===== config.mk =====
export PLATFORM = asap7
export DESIGN_NAME = ulpi_reg_arbiter_flat
export DESIGN_NICKNAME = d
export VERILOG_FILES = /design/src/rtl/ulpi_pkg.sv /design/src/rtl/ulpi_reg_arbiter_if.sv /design/src/rtl/ulpi_rr_arbiter.sv /design/src/rtl/ulpi_reg_arbiter.sv /design/src/flat_wrapper.sv
export SDC_FILE = /design/constraint.sdc
export NUM_CORES = 1
export LEC_CHECK = 0
export ABC_AREA = 1
export BUFFER_PORTS_ARGS = -buffer_cell BUFx2_ASAP7_75t_R
export CAP_MARGIN = 20
export CORE_UTILIZATION = 40
export CORNER = BC
export CTS_CLUSTER_DIAMETER = 15
export DETAILED_ROUTE_END_ITERATION = 10
export PLACE_DENSITY = 0.81
export SKIP_CTS_REPAIR_TIMING = 1
export SLEW_MARGIN = 25
export SYNTH_ARGS = -nofsm -noshare
export SYNTH_HDL_FRONTEND = slang
export SYNTH_SLANG_ARGS = --single-unit

===== constraint.sdc =====
# times in ps, capacitances in fF
create_clock -name CLK_60M -period 200 [get_ports CLK_60M]
set_input_delay 10 -clock CLK_60M [delete_from_list [all_inputs] [get_ports CLK_60M]]
set_output_delay 10 -clock CLK_60M [all_outputs]
set_load 1 [all_outputs]

===== src/rtl/ulpi_pkg.sv =====
// Shared ULPI register-port definitions: bus widths, arbiter state encoding and
// the PHY register addresses used by the on-chip requesters.
package ulpi_pkg;

  localparam int ULPI_ADDR_W = 6;
  localparam int ULPI_DATA_W = 8;

  typedef enum logic [1:0] {
    ST_IDLE  = 2'd0,
    ST_ISSUE = 2'd1,
    ST_WAIT  = 2'd2,
    ST_RETRY = 2'd3
  } arb_state_e;

  localparam logic [ULPI_ADDR_W-1:0] FUN_CTRL = 6'h04;
  localparam logic [ULPI_ADDR_W-1:0] IFC_CTRL = 6'h07;
  localparam logic [ULPI_ADDR_W-1:0] OTG_CTRL = 6'h0A;
  localparam logic [ULPI_ADDR_W-1:0] SCRATCH  = 6'h16;

endpackage


===== src/rtl/ulpi_reg_arbiter_if.sv =====
// Requester-side and ULPI-core-side signals of the register-port arbiter.
// master = the arbiter, slave = requesters plus ULPI core.
interface ulpi_reg_arbiter_if
  import ulpi_pkg::*;
#(
  parameter int NUM_REQ = 3
);

  logic [NUM_REQ-1:0]             REQ_EN;
  logic [NUM_REQ-1:0]             REQ_RW;
  logic [ULPI_ADDR_W*NUM_REQ-1:0] REQ_ADDR;
  logic [ULPI_DATA_W*NUM_REQ-1:0] REQ_DATA;
  logic [NUM_REQ-1:0]             REQ_DONE;
  logic [NUM_REQ-1:0]             REQ_FAIL;
  logic [ULPI_DATA_W-1:0]         REQ_RDATA;
  logic                           REQ_BUSY;

  logic                           READY;
  logic                           REG_EN;
  logic                           REG_RW;
  logic [ULPI_ADDR_W-1:0]         REG_ADDR;
  logic [ULPI_DATA_W-1:0]         REG_DATA_I;
  logic [ULPI_DATA_W-1:0]         REG_DATA_O;
  logic                           REG_DONE;
  logic                           REG_FAIL;

  logic [15:0]                    STAT_RETRIES;
  logic [15:0]                    STAT_FAILS;

  modport master (
    input  REQ_EN, REQ_RW, REQ_ADDR, REQ_DATA,
    output REQ_DONE, REQ_FAIL, REQ_RDATA, REQ_BUSY,
    input  READY, REG_DATA_O, REG_DONE, REG_FAIL,
    output REG_EN, REG_RW, REG_ADDR, REG_DATA_I,
    output STAT_RETRIES, STAT_FAILS
  );

  modport slave (
    output REQ_EN, REQ_RW, REQ_ADDR, REQ_DATA,
    input  REQ_DONE, REQ_FAIL, REQ_RDATA, REQ_BUSY,
    output READY, REG_DATA_O, REG_DONE, REG_FAIL,
    input  REG_EN, REG_RW, REG_ADDR, REG_DATA_I,
    input  STAT_RETRIES, STAT_FAILS
  );

endinterface


===== src/rtl/ulpi_rr_arbiter.sv =====
// Combinational round-robin grant: first set request at or after ptr, wrapping.
// Produces a one-hot grant, its index and a valid flag.
module ulpi_rr_arbiter #(
  parameter int NUM_REQ = 3,
  parameter int IDX_W   = 2
) (
  input  logic [NUM_REQ-1:0] req,
  input  logic [IDX_W-1:0]   ptr,
  output logic [NUM_REQ-1:0] gnt_oh,
  output logic [IDX_W-1:0]   gnt_idx,
  output logic               gnt_vld
);

  function automatic int wrap_idx(input int k);
    return (k >= NUM_REQ) ? k - NUM_REQ : k;
  endfunction

  always_comb begin
    gnt_oh  = '0;
    gnt_idx = '0;
    gnt_vld = 1'b0;
    for (int i = 0; i < NUM_REQ; i++) begin
      if (!gnt_vld && req[wrap_idx(int'(ptr) + i)]) begin
        gnt_vld                          = 1'b1;
        gnt_oh[wrap_idx(int'(ptr) + i)]  = 1'b1;
        gnt_idx                          = IDX_W'(wrap_idx(int'(ptr) + i));
      end
    end
  end

endmodule


===== src/rtl/ulpi_reg_arbiter.sv =====
// Round-robin sharing of the ULPI register port with retry and timeout.
// Define ULPI_REG_ARB_STATS_EN to build the saturating retry/failure counters.
module ulpi_reg_arbiter
  import ulpi_pkg::*;
#(
  parameter int NUM_REQ   = 3,
  parameter int MAX_RETRY = 3,
  parameter int TIMEOUT   = 255
) (
  input logic                CLK_60M,
  input logic                NRST_A_USB,
  ulpi_reg_arbiter_if.master bus
);

  localparam int         IDX_W     = (NUM_REQ > 1) ? $clog2(NUM_REQ) : 1;
  localparam int         RETRY_W   = (MAX_RETRY > 0) ? $clog2(MAX_RETRY + 1) : 1;
  localparam logic [7:0] TMO_LIMIT = 8'(TIMEOUT);

  function automatic logic [IDX_W-1:0] next_idx(input logic [IDX_W-1:0] i);
    return (int'(i) == NUM_REQ - 1) ? '0 : i + IDX_W'(1);
  endfunction

  arb_state_e             state;
  logic [IDX_W-1:0]       ptr;
  logic [IDX_W-1:0]       own_idx;
  logic [7:0]             tmo_cnt;
  logic [RETRY_W-1:0]     retry_cnt;

  logic [NUM_REQ-1:0]     gnt_oh;
  logic [IDX_W-1:0]       gnt_idx;
  logic                   gnt_vld;

  logic                   sel_rw;
  logic [ULPI_ADDR_W-1:0] sel_addr;
  logic [ULPI_DATA_W-1:0] sel_data;

  logic                   reg_en;
  logic                   reg_rw;
  logic [ULPI_ADDR_W-1:0] reg_addr;
  logic [ULPI_DATA_W-1:0] reg_wdata;
  logic                   req_busy;
  logic [NUM_REQ-1:0]     req_done_p1;
  logic [NUM_REQ-1:0]     req_fail_p1;
  logic [ULPI_DATA_W-1:0] rdata_p1;

  logic                   wait_abort;
  logic                   retry_ok;

  ulpi_rr_arbiter #(
    .NUM_REQ (NUM_REQ),
    .IDX_W   (IDX_W)
  ) u_rr (
    .req     (bus.REQ_EN),
    .ptr     (ptr),
    .gnt_oh  (gnt_oh),
    .gnt_idx (gnt_idx),
    .gnt_vld (gnt_vld)
  );

  always_comb begin
    sel_rw   = 1'b0;
    sel_addr = '0;
    sel_data = '0;
    for (int i = 0; i < NUM_REQ; i++) begin
      if (gnt_oh[i]) begin
        sel_rw   = bus.REQ_RW[i];
        sel_addr = bus.REQ_ADDR[i*ULPI_ADDR_W +: ULPI_ADDR_W];
        sel_data = bus.REQ_DATA[i*ULPI_DATA_W +: ULPI_DATA_W];
      end
    end
  end

  // REG_FAIL outranks a simultaneous REG_DONE; a timeout is treated like a fail.
  assign wait_abort = (state == ST_WAIT) && (bus.REG_FAIL || (tmo_cnt == TMO_LIMIT));
  assign retry_ok   = int'(retry_cnt) < MAX_RETRY;

  always_ff @(posedge CLK_60M or negedge NRST_A_USB) begin
    if (!NRST_A_USB) begin
      state       <= ST_IDLE;
      ptr         <= '0;
      own_idx     <= '0;
      tmo_cnt     <= '0;
      retry_cnt   <= '0;
      reg_en      <= 1'b0;
      reg_rw      <= 1'b0;
      reg_addr    <= '0;
      reg_wdata   <= '0;
      req_busy    <= 1'b0;
      req_done_p1 <= '0;
      req_fail_p1 <= '0;
      rdata_p1    <= '0;
    end else begin
      reg_en      <= 1'b0;
      req_done_p1 <= '0;
      req_fail_p1 <= '0;
      case (state)
        ST_IDLE: begin
          if (bus.READY && gnt_vld) begin
            own_idx   <= gnt_idx;
            reg_rw    <= sel_rw;
            reg_addr  <= sel_addr;
            reg_wdata <= sel_data;
            retry_cnt <= '0;
            req_busy  <= 1'b1;
            state     <= ST_ISSUE;
          end
        end
        ST_ISSUE: begin
          reg_en  <= 1'b1;
          tmo_cnt <= '0;
          state   <= ST_WAIT;
        end
        ST_WAIT: begin
          if (wait_abort) begin
            if (retry_ok) begin
              retry_cnt <= retry_cnt + RETRY_W'(1);
              state     <= ST_RETRY;
            end else begin
              req_fail_p1[own_idx] <= 1'b1;
              ptr                  <= next_idx(own_idx);
              req_busy             <= 1'b0;
              state                <= ST_IDLE;
            end
          end else if (bus.REG_DONE) begin
            req_done_p1[own_idx] <= 1'b1;
            if (!reg_rw) rdata_p1 <= bus.REG_DATA_O;
            ptr      <= next_idx(own_idx);
            req_busy <= 1'b0;
            state    <= ST_IDLE;
          end else begin
            tmo_cnt <= tmo_cnt + 8'd1;
          end
        end
        ST_RETRY: begin
          if (bus.READY) state <= ST_ISSUE;
        end
        default: state <= ST_IDLE;
      endcase
    end
  end

  assign bus.REG_EN     = reg_en;
  assign bus.REG_RW     = reg_rw;
  assign bus.REG_ADDR   = reg_addr;
  assign bus.REG_DATA_I = reg_wdata;
  assign bus.REQ_BUSY   = req_busy;
  assign bus.REQ_DONE   = req_done_p1;
  assign bus.REQ_FAIL   = req_fail_p1;
  assign bus.REQ_RDATA  = rdata_p1;

`ifdef ULPI_REG_ARB_STATS_EN
  logic [15:0] stat_retries;
  logic [15:0] stat_fails;

  function automatic logic [15:0] sat_inc16(input logic [15:0] v);
    return (v == 16'hFFFF) ? v : v + 16'd1;
  endfunction

  always_ff @(posedge CLK_60M or negedge NRST_A_USB) begin
    if (!NRST_A_USB) begin
      stat_retries <= '0;
      stat_fails   <= '0;
    end else begin
      if (wait_abort && retry_ok)  stat_retries <= sat_inc16(stat_retries);
      if (wait_abort && !retry_ok) stat_fails   <= sat_inc16(stat_fails);
    end
  end

  assign bus.STAT_RETRIES = stat_retries;
  assign bus.STAT_FAILS   = stat_fails;
`else
  assign bus.STAT_RETRIES = '0;
  assign bus.STAT_FAILS   = '0;
`endif

endmodule


===== src/flat_wrapper.sv =====
// flat-port wrapper written by rule: the top's interface ports become plain ports
module ulpi_reg_arbiter_flat import ulpi_pkg::*;
#(
  parameter int NUM_REQ   = 3,
  parameter int MAX_RETRY = 3,
  parameter int TIMEOUT   = 255
)
  (CLK_60M, NRST_A_USB, bus_REQ_EN, bus_REQ_RW, bus_REQ_ADDR, bus_REQ_DATA, bus_REQ_DONE, bus_REQ_FAIL, bus_REQ_RDATA, bus_REQ_BUSY, bus_READY, bus_REG_DATA_O, bus_REG_DONE, bus_REG_FAIL, bus_REG_EN, bus_REG_RW, bus_REG_ADDR, bus_REG_DATA_I, bus_STAT_RETRIES, bus_STAT_FAILS);
  ulpi_reg_arbiter_if #(.NUM_REQ(NUM_REQ)) bus_i ();
  input logic CLK_60M;
  input logic NRST_A_USB;
  input wire logic [$bits(bus_i.REQ_EN)-1:0] bus_REQ_EN;
  input wire logic [$bits(bus_i.REQ_RW)-1:0] bus_REQ_RW;
  input wire logic [$bits(bus_i.REQ_ADDR)-1:0] bus_REQ_ADDR;
  input wire logic [$bits(bus_i.REQ_DATA)-1:0] bus_REQ_DATA;
  output wire logic [$bits(bus_i.REQ_DONE)-1:0] bus_REQ_DONE;
  output wire logic [$bits(bus_i.REQ_FAIL)-1:0] bus_REQ_FAIL;
  output wire logic [$bits(bus_i.REQ_RDATA)-1:0] bus_REQ_RDATA;
  output wire logic [$bits(bus_i.REQ_BUSY)-1:0] bus_REQ_BUSY;
  input wire logic [$bits(bus_i.READY)-1:0] bus_READY;
  input wire logic [$bits(bus_i.REG_DATA_O)-1:0] bus_REG_DATA_O;
  input wire logic [$bits(bus_i.REG_DONE)-1:0] bus_REG_DONE;
  input wire logic [$bits(bus_i.REG_FAIL)-1:0] bus_REG_FAIL;
  output wire logic [$bits(bus_i.REG_EN)-1:0] bus_REG_EN;
  output wire logic [$bits(bus_i.REG_RW)-1:0] bus_REG_RW;
  output wire logic [$bits(bus_i.REG_ADDR)-1:0] bus_REG_ADDR;
  output wire logic [$bits(bus_i.REG_DATA_I)-1:0] bus_REG_DATA_I;
  output wire logic [$bits(bus_i.STAT_RETRIES)-1:0] bus_STAT_RETRIES;
  output wire logic [$bits(bus_i.STAT_FAILS)-1:0] bus_STAT_FAILS;
  assign bus_i.REQ_EN = bus_REQ_EN;
  assign bus_i.REQ_RW = bus_REQ_RW;
  assign bus_i.REQ_ADDR = bus_REQ_ADDR;
  assign bus_i.REQ_DATA = bus_REQ_DATA;
  assign bus_REQ_DONE = bus_i.REQ_DONE;
  assign bus_REQ_FAIL = bus_i.REQ_FAIL;
  assign bus_REQ_RDATA = bus_i.REQ_RDATA;
  assign bus_REQ_BUSY = bus_i.REQ_BUSY;
  assign bus_i.READY = bus_READY;
  assign bus_i.REG_DATA_O = bus_REG_DATA_O;
  assign bus_i.REG_DONE = bus_REG_DONE;
  assign bus_i.REG_FAIL = bus_REG_FAIL;
  assign bus_REG_EN = bus_i.REG_EN;
  assign bus_REG_RW = bus_i.REG_RW;
  assign bus_REG_ADDR = bus_i.REG_ADDR;
  assign bus_REG_DATA_I = bus_i.REG_DATA_I;
  assign bus_STAT_RETRIES = bus_i.STAT_RETRIES;
  assign bus_STAT_FAILS = bus_i.STAT_FAILS;
  ulpi_reg_arbiter #(.NUM_REQ(NUM_REQ), .MAX_RETRY(MAX_RETRY), .TIMEOUT(TIMEOUT)) u_core (.CLK_60M(CLK_60M), .NRST_A_USB(NRST_A_USB), .bus(bus_i));
endmodule

==> results of run 1 <==
[worst max path at each step]
stage               slack (ps)     startpoint                        to  depth (start not counted)
floorplan                  -21  u_core.ptr[0]    u_core.bus.REG_ADDR[4]                         11
global placement             3  u_core.ptr[1]  u_core.bus.REG_DATA_I[4]                         11
detailed placement          -3  u_core.ptr[0]  u_core.bus.REG_DATA_I[7]                         12
CTS                         -9  u_core.ptr[0]  u_core.bus.REG_DATA_I[7]                         12
global route               -17  u_core.ptr[1]    u_core.bus.REG_ADDR[0]                         11
finish                     -13  u_core.ptr[1]    u_core.bus.REG_ADDR[0]                         11
[registers in the layout, indices dropped and copies added (netlist names)]
signal                 cells
u_core.tmo_cnt             8
u_core.ptr                 2
u_core.retry_cnt           2
u_core.bus.REG_RW          1
u_core.own_idx             2
u_core.bus.REQ_RDATA       8
u_core.bus.REG_ADDR        6
u_core.bus.REQ_BUSY        1
u_core.bus.REQ_DONE        3
u_core.bus.REG_DATA_I      8
u_core.state               2
u_core.bus.REQ_FAIL        3
u_core.bus.REG_EN          1
[area by class of cell]
cell class / count / area [µm²] / share of cell area [%]
clock inverter: 3 / 0.277 / 0.416
inverter: 54 / 2.54 / 3.81
multi-input combinational: 199 / 21.3 / 32.0
sequential: 47 / 17.8 / 26.8
tie: 79 / 3.46 / 5.19
timing repair buffer: 241 / 18.6 / 27.9
tap: 76 / 2.22 / 3.33
clock buffer: 5 / 0.365 / 0.548
[power by group through the flow]
stage	clock [mW]	sequential (mW)	combinational, mW
detailed placement	0	0.616	1.02
finish	0.174	0.607	1.16
floorplan	0	0.618	0.774
CTS	0.176	0.607	1.02
global placement	0	0.614	1.01
global route	0.185	0.615	1.21
[per-layer routing]
| layer | track usage, % | wire, µm | vias to the layer above |
|---|---|---|---|
| M1 | - | - | 1533 |
| M2 | 13.9 | 335 | 2039 |
| M3 | 14.0 | 612 | 287 |
| M4 | 2.39 | 114 | 95 |
| M5 | 3.64 | 88 | 0 |
| M6 | 0 | 0 | 0 |
| M7 | 0 | 0 | - |
[stage by stage]
stage,TNS [ps],worst slack [ps],power [mW]
floorplan,-327,-20.5,1.39
global placement,0,2.63,1.62
detailed placement,-24.9,-2.76,1.64
CTS,-146,-8.84,1.81
global route,-250,-17.1,2.01
finish,-153,-13.5,1.94
[worst min-delay path: cells and delay by family]
family                 cells  cell delay (ps)
AOI/OAI and AO/OA          1                9
buffers and inverters      3               35
and+or+nand+nor            1                5
[logic make-up (layout without fill, tap and decap cells)]
family	after synthesis	in the layout	synth area share (%)
xor+xnor	3	3	1.11
compound gates	72	72	18.3
simple gates	123	124	27.2
other cells	2	79	0.196
flops	47	47	39.9
buf+inv	96	303	13.3
[cells in the final DEF, fill, tap and decap left out, types with 6 or more instances in the layout]
cell type,count
INVx1_ASAP7_75t_R,47
AO21x1_ASAP7_75t_R,6
NAND2x2_ASAP7_75t_R,21
TIEHIx1_ASAP7_75t_R,47
AND2x2_ASAP7_75t_R,6
AND3x1_ASAP7_75t_R,25
BUFx3_ASAP7_75t_R,23
DFFASRHQNx1_ASAP7_75t_R,47
BUFx6f_ASAP7_75t_R,9
NOR2x1_ASAP7_75t_R,34
TIELOx1_ASAP7_75t_R,32
OAI21x1_ASAP7_75t_R,20
BUFx2_ASAP7_75t_R,214
AOI21x1_ASAP7_75t_R,42
NAND2x1_ASAP7_75t_R,24
==> results.env, run 1 <==
ROUTEDWLPERCELL_UM=1.63
SWITCHINGPOWER_mW=0.873
GRT_PASS1_WL_UM=1460
WORSTPATHBUFFERINVERTERCOUNT=3
CTS_MAX_LEVEL=2
CRIT_PATH_TOP_DELAY_CELL='DFFASRHQNx1_ASAP7_75t_R'
SETUP.WORST_PATH.END_CLASS='flop'
IOS=124
REQUIRED_TIME_WORST_ENDPOINT_PS=230
FINALCOREUTILIZATION_PCT=61.6
SHARE_OF_POWER_BURNED_IN_THE_CLOCK_NETWORK_PCT=9.0
WORSTHOLDPATHTYPE='primary input to flop'
HOLD-WORST-SLACK_PS=-0.501
SYNTH_FF_TYPE='DFFASRHQNx1_ASAP7_75t_R'
TIMING_WORST_SLEW_PIN_VALUE_PS=156
YS_TOP_CELLS_BY_COUNT='INVx1_ASAP7_75t_R, DFFASRHQNx1_ASAP7_75t_R, AOI21x1_ASAP7_75t_R'
NUMPLACEDINSTANCES=565
SEQUENTIAL_SHARE_OF_POWER_PCT=31.3
GRT_START_MAX_NET_PINS=48
RUN_STATUS='finished, violations left'
PATH_DELAY_FAMILY='flip-flops'
SYNTH_MOST_COMMON_CELL='INVx1_ASAP7_75t_R'
CLOCK-ROOT-BUFFER='BUFx2_ASAP7_75t_R'
ROUTE.DETAILED.VIAS_PER_INST=5.62
REG2REG_FROM='u_core.ptr[1]'
ARRIVAL_PS=243
REGTOREGSETUPSLACK_PS=-13
CRITICALPATHCATEGORY='flop to flop'
ROUTE.FINAL.WIRE_LENGTH_UM=1150
GRT-OVFL-TOTAL=0
PLACEDINSTANCEAREA_UM2=55.8
LEAKAGE_POWER_nW=34.9
CLKSINKCOUNT=47
PLACE.GP.CONGESTION=0.573
CLKSLEWWORSTSETUPHOLDPATHS_PS=36
R2R.WORST_PATH.CELLS=11
REPORT.FINAL.SETUP_VIOL=17
P_SW_SHARE_PCT=45.0
TIMING.CRITICAL_PATH.FANOUT_MAX=7
CELL_INTERNAL_POWER_DISSIPATION_mW=1.07
DRIVE_GT1_SHARE_PCT=47.0
SYNTH_SEQ_AREA_SHARE_PCT=39.9
RR_ENDPOINT='u_core.bus.REG_ADDR[0]'
SYNTH.CELL_AREA_UM2=44.7
FINAL_CELL_AREA_UM2=66.5
POST-ROUTE-PERIOD-UTIL_PCT=107
WORSTSETUPSTARTPOINTTYPE='flop'
HOLD_END='u_core.bus.REG_DATA_I[2]'
VIOLATIONS_IN_THE_FINAL_REPORTS='hold timing, setup timing'
MAX_SLEW_MARGIN_PCT=51.3
SYNTHESIS.INSTANCES=343
ASYNC_RESET_FF_SHARE_PCT=100
SYNTHDISTINCTLIBCELLS=28
HOLD_VIOLATIONS=1
AREA_GROWTH_PCT=48.9
CRITICAL-PATH-TOP-CELL-BY-COUNT='AOI21x1_ASAP7_75t_R'
MAX_SLEW_VIOLATION_TOTAL_FROM_THE_FINAL_REPORT=0
MAXCAPVIOLCOUNT=0
CELLPOWERDENSITY_mW_PER_MM2=29200
VIA_COUNT=3954
CP_CELL_SEQUENCE='BUFx6f > XOR2x1 > INVx3 > NAND2x1 > NAND2x1 > NOR2x1 > AOI21x1 > AOI21x1 > BUFx6f > AOI21x1 > NAND2x2'
FIN_WS_PS=-13.5
ROUTE.DETAILED.DRC=0
CTS_MADE_BUFFERS=5
PEAKVDDDROP_mV=11.1
CTS_BUFFER_DEPTH=2
NETS=688
POST_SYNTH.CELL_AREA_AVG_UM2=0.130
SYNTH_TOP_AREA_SHARE_PCT=39.9
TIMING.FMAX_MHz=4680
FLOORPLAN.DIE_AREA_UM2=158
TRACK_USAGE_PCT=6.92
DESIGN.CORE.AREA_UM2=108
DRTITER0DRC=86
DIE_H_UM=12.6
INSERTEDDIODECOUNT=0
MIN_FROM='bus_REQ_DATA[10]'
LAYOUT.CELLS.NON_FILLER=704
POWER.SHARE.COMBINATIONAL_PCT=59.7
INITIAL_CORE_UTIL_PCT=41.4
YOSYS-TOP-CELLS-AREA='DFFASRHQNx1_ASAP7_75t_R, AOI21x1_ASAP7_75t_R, NOR2x1_ASAP7_75t_R, BUFx2_ASAP7_75t_R, NAND2x1_ASAP7_75t_R'
YS_FF_LATCH=47
NUM-FILL-CELLS=505
DRT-PASS1-ITER-COUNT=4
SYNTH.YOSYS.WARNINGS=1
NUMBER_OF_CELL_ROWS=38
SYNTH_TOP_AREA_CELL='DFFASRHQNx1_ASAP7_75t_R'
CLOCK_TREE_FROM_TRITONCTS='built'
DIE_W_UM=12.6
PORT-BUFFER-COUNT=91
DPL.HPWL_UM=737
DETAIL-ROUTE-ANTENNA-NETS=0
VIA_COUNT_OF_THE_FIRST_GLOBAL_ROUTING_PASS=3305
GRT_SETUP_UNREPAIRED='yes'
WORSTHOLDPATHCELLS=5
CLOCK_LATENCY_PS=43
WORST_CLOCK_SKEW_PS=4.70
CP_SLOWEST_STAGE_DELAY_PS=47
FINALCRITICALPERIOD_PS=213
(Power assumes the default switching activity.)
==> run 2, diff against run 1 <==
--- a/config.mk
+++ b/config.mk
@@ -6,13 +6,13 @@
 export NUM_CORES = 1
 export LEC_CHECK = 0
 export ABC_AREA = 1
-export BUFFER_PORTS_ARGS = -buffer_cell BUFx2_ASAP7_75t_R
 export CAP_MARGIN = 20
 export CORE_UTILIZATION = 40
 export CORNER = BC
 export CTS_CLUSTER_DIAMETER = 15
 export DETAILED_ROUTE_END_ITERATION = 10
-export PLACE_DENSITY = 0.81
+export DONT_BUFFER_PORTS = 1
+export PLACE_DENSITY = 0.71
 export SKIP_CTS_REPAIR_TIMING = 1
 export SLEW_MARGIN = 25
 export SYNTH_ARGS = -nofsm -noshare
==> run 2 against run 1 <==
  * The flow still finishes with violations (hold timing, setup timing)
  * Clock power increased by 9.8%
  * Sequential cell count did not move
  * Register-to-register slack gained 7 ps
  * Via count decreased by 15%
  * Sequential power hardly changed
  * First-iteration DRC count fell by 47%
  * Fmax grew 3.4%
  * Hold slack got worse by 23 ps
  * Count of clock-buffer cells in the layout grew 1
==> results.env, run 2 (same netlist as run 1, synthesis figures left out) <==
CTS_MADE_BUFFERS=5  # unchanged
DIE_W_UM=12.6  # unchanged
NUMBER_OF_CELL_ROWS=38  # unchanged
DIE_H_UM=12.6  # unchanged
AREA_GROWTH_PCT=31.8
MAXCAPVIOLCOUNT=0  # unchanged
ROUTE.DETAILED.VIAS_PER_INST=5.67  # +0.93%
FLOORPLAN.DIE_AREA_UM2=158  # unchanged
TIMING.FMAX_MHz=4840  # +3.4%
INITIAL_CORE_UTIL_PCT=41.4  # unchanged
VIA_COUNT=3373  # -15%
POST-ROUTE-PERIOD-UTIL_PCT=103  # -3.5 points
CLOCK-ROOT-BUFFER='BUFx2_ASAP7_75t_R'
ROUTE.DETAILED.DRC=0  # unchanged
GRT_START_MAX_NET_PINS=48  # unchanged
ROUTEDWLPERCELL_UM=1.64  # about the same
NETS=580  # -16%
PLACE.GP.CONGESTION=0.556  # -2.9%
GRT-OVFL-TOTAL=0  # unchanged
CLKSINKCOUNT=47  # unchanged
IOS=124  # unchanged
WORST_CLOCK_SKEW_PS=5.57  # +0.865 ps
WORSTHOLDPATHTYPE='primary input to flop'
CELLPOWERDENSITY_mW_PER_MM2=30400  # +4.2%
NUM-FILL-CELLS=554  # +9.7%
FINALCRITICALPERIOD_PS=206  # -6.95 ps
MAX_SLEW_MARGIN_PCT=49.4  # -1.9 points
CTS_MAX_LEVEL=2  # unchanged
GRT_PASS1_WL_UM=1330  # -8.9%
CLKSLEWWORSTSETUPHOLDPATHS_PS=35  # about the same
DETAIL-ROUTE-ANTENNA-NETS=0  # unchanged
HOLD_VIOLATIONS=20  # +19
TIMING_WORST_SLEW_PIN_VALUE_PS=162  # +6.23 ps
LAYOUT.CELLS.NON_FILLER=595  # -15%
VIOLATIONS_IN_THE_FINAL_REPORTS='hold timing, setup timing'
INSERTEDDIODECOUNT=0  # unchanged
SETUP-TNS-FINAL_PS=-72.0  # +80.8 ps
REQUIRED_TIME_WORST_ENDPOINT_PS=231  # about the same
DESIGN.CORE.AREA_UM2=108  # unchanged
FIN_WS_PS=-6.50  # +6.95 ps
PORT-BUFFER-COUNT=0  # -100%
TIMING.CRITICAL_PATH.FANOUT_MAX=8  # +1
CTS_BUFFER_DEPTH=2  # unchanged
CLOCK_TREE_FROM_TRITONCTS='built'
ROUTE.FINAL.WIRE_LENGTH_UM=973  # -15%
MAX_SLEW_VIOLATION_TOTAL_FROM_THE_FINAL_REPORT=0  # unchanged
WL_M4_UM=100  # -12%
NUMPLACEDINSTANCES=478  # -15%
DRT-PASS1-ITER-COUNT=4  # unchanged
DRIVE_GT1_SHARE_PCT=36.0  # -11 points
PEAKVDDDROP_mV=8.25  # -26%
HOLD-WORST-SLACK_PS=-23.7  # -23.2 ps
ARRIVAL_PS=238  # -6 ps
VIA_COUNT_OF_THE_FIRST_GLOBAL_ROUTING_PASS=2922  # -12%
TRACK_USAGE_PCT=6.43  # -0.49 points
GRT_SETUP_UNREPAIRED='yes'
DPL.HPWL_UM=686  # -6.8%
FINAL_CELL_MIX='BUFx2_ASAP7_75t_R, INVx1_ASAP7_75t_R, DFFASRHQNx1_ASAP7_75t_R, TIEHIx1_ASAP7_75t_R, AOI21x1_ASAP7_75t_R'
LEAKAGE_POWER_nW=30.7  # -12%
DRTITER0DRC=46  # -47%
MOSTFREQUENTLAYOUTCELL='BUFx2_ASAP7_75t_R'
SETUP.WORST_PATH.END_CLASS='flop'
CRITICALPATHCATEGORY='flop to flop'
RUN_STATUS='finished, violations left'
WORSTSETUPSTARTPOINTTYPE='flop'
CLOCK_LATENCY_PS=44  # about the same
M2WIRELENGTH_UM=314  # -6.3%
DETAILROUTE.WIRELENGTH.M3_UM=494  # -19%
REPORT.FINAL.SETUP_VIOL=15  # -2
[run 2: cell count changes in the layout (fill, tap and decap cells not counted)]
cell / before / now
INVx3_ASAP7_75t_R: 4 / 2
INVx2_ASAP7_75t_R: 3 / 4
NAND2x2_ASAP7_75t_R: 21 / 22
INVx6_ASAP7_75t_R: 0 / 1
BUFx2_ASAP7_75t_R: 214 / 106
BUFx6f_ASAP7_75t_R: 9 / 11
BUFx3_ASAP7_75t_R: 23 / 21
INVx4_ASAP7_75t_R: 1 / 0
BUFx12_ASAP7_75t_R: 0 / 1
INVx5_ASAP7_75t_R: 2 / 1
NAND2x1_ASAP7_75t_R: 24 / 23
[run 2: layer usage]
metal	global-route usage [%]	share of wire [%]	vias up
M1	-	-	1316
M2	12.3	32	1748
M3	12.0	51	220
M4	3.94	10	81
M5	3.61	6.0	4
M6	0	0.21	4
M7	0	0.31	-
[run 2: path summary, 6_finish.rpt]
check	from	to	slack, ps	depth (start not counted)
worst max register to register	u_core.ptr[0]	u_core.bus.REG_DATA_I[0]	-6	12
worst min-delay path	bus_REQ_DATA[16]	u_core.bus.REG_DATA_I[0]	-24	3
max in group asynchronous	NRST_A_USB	u_core.bus.REQ_RDATA[1]	161	2
worst min register to register	u_core.bus.REQ_RDATA[4]	u_core.bus.REQ_RDATA[4]	38	1
min in group asynchronous	NRST_A_USB	u_core.tmo_cnt[7]	-1	2
worst max-delay path	u_core.ptr[0]	u_core.bus.REG_DATA_I[0]	-6	12
[run 2: power breakdown]
part / total, mW / internal, mW / switching, mW
Clock: 0.191 / 0.0728 / 0.118
Sequential: 0.607 / 0.502 / 0.105
Combinational: 0.993 / 0.410 / 0.582
[run 2: cell type report]
cell class                      instances  area (µm²)  share of cell area (%)
Multi-Input combinational cell        199        21.4                    36.3
Sequential cell                        47        17.8                    30.2
Timing Repair Buffer                  133        10.8                    18.3
Tie cell                               79        3.46                    5.86
Inverter                               54        2.55                    4.33
Tap cell                               76        2.22                    3.76
Clock buffer                            6       0.598                    1.01
Clock inverter                          1       0.102                   0.173
[run 2: critical path, cell delays in order (launching register included)]
cell	delay [ps]
DFFASRHQNx1_ASAP7_75t_R	47
BUFx6f_ASAP7_75t_R	18
INVx6_ASAP7_75t_R	7
NAND2x2_ASAP7_75t_R	9
NOR2x1_ASAP7_75t_R	11
NOR2x1_ASAP7_75t_R	11
NAND2x1_ASAP7_75t_R	8
NOR2x1_ASAP7_75t_R	12
AOI21x1_ASAP7_75t_R	9
AOI21x1_ASAP7_75t_R	16
BUFx6f_ASAP7_75t_R	19
AOI21x1_ASAP7_75t_R	12
NAND2x2_ASAP7_75t_R	10
[run 2: through the flow]
step	instance area (µm²)	power, mW	setup WS (ps)	utilization, %	hold slack [ps]
2_1_floorplan	48.4	1.39	-20.5	-	-6.90
5_1_grt	58.9	1.86	-15.4	54.5	-25.3
3_3_place_gp	49.7	1.50	4.12	46.0	-5.05
3_5_place_dp	49.7	1.51	-1.45	46.0	-5.07
6_report	58.9	1.79	-6.50	54.5	-23.7
4_1_cts	50.4	1.70	-7.18	46.6	-55.7
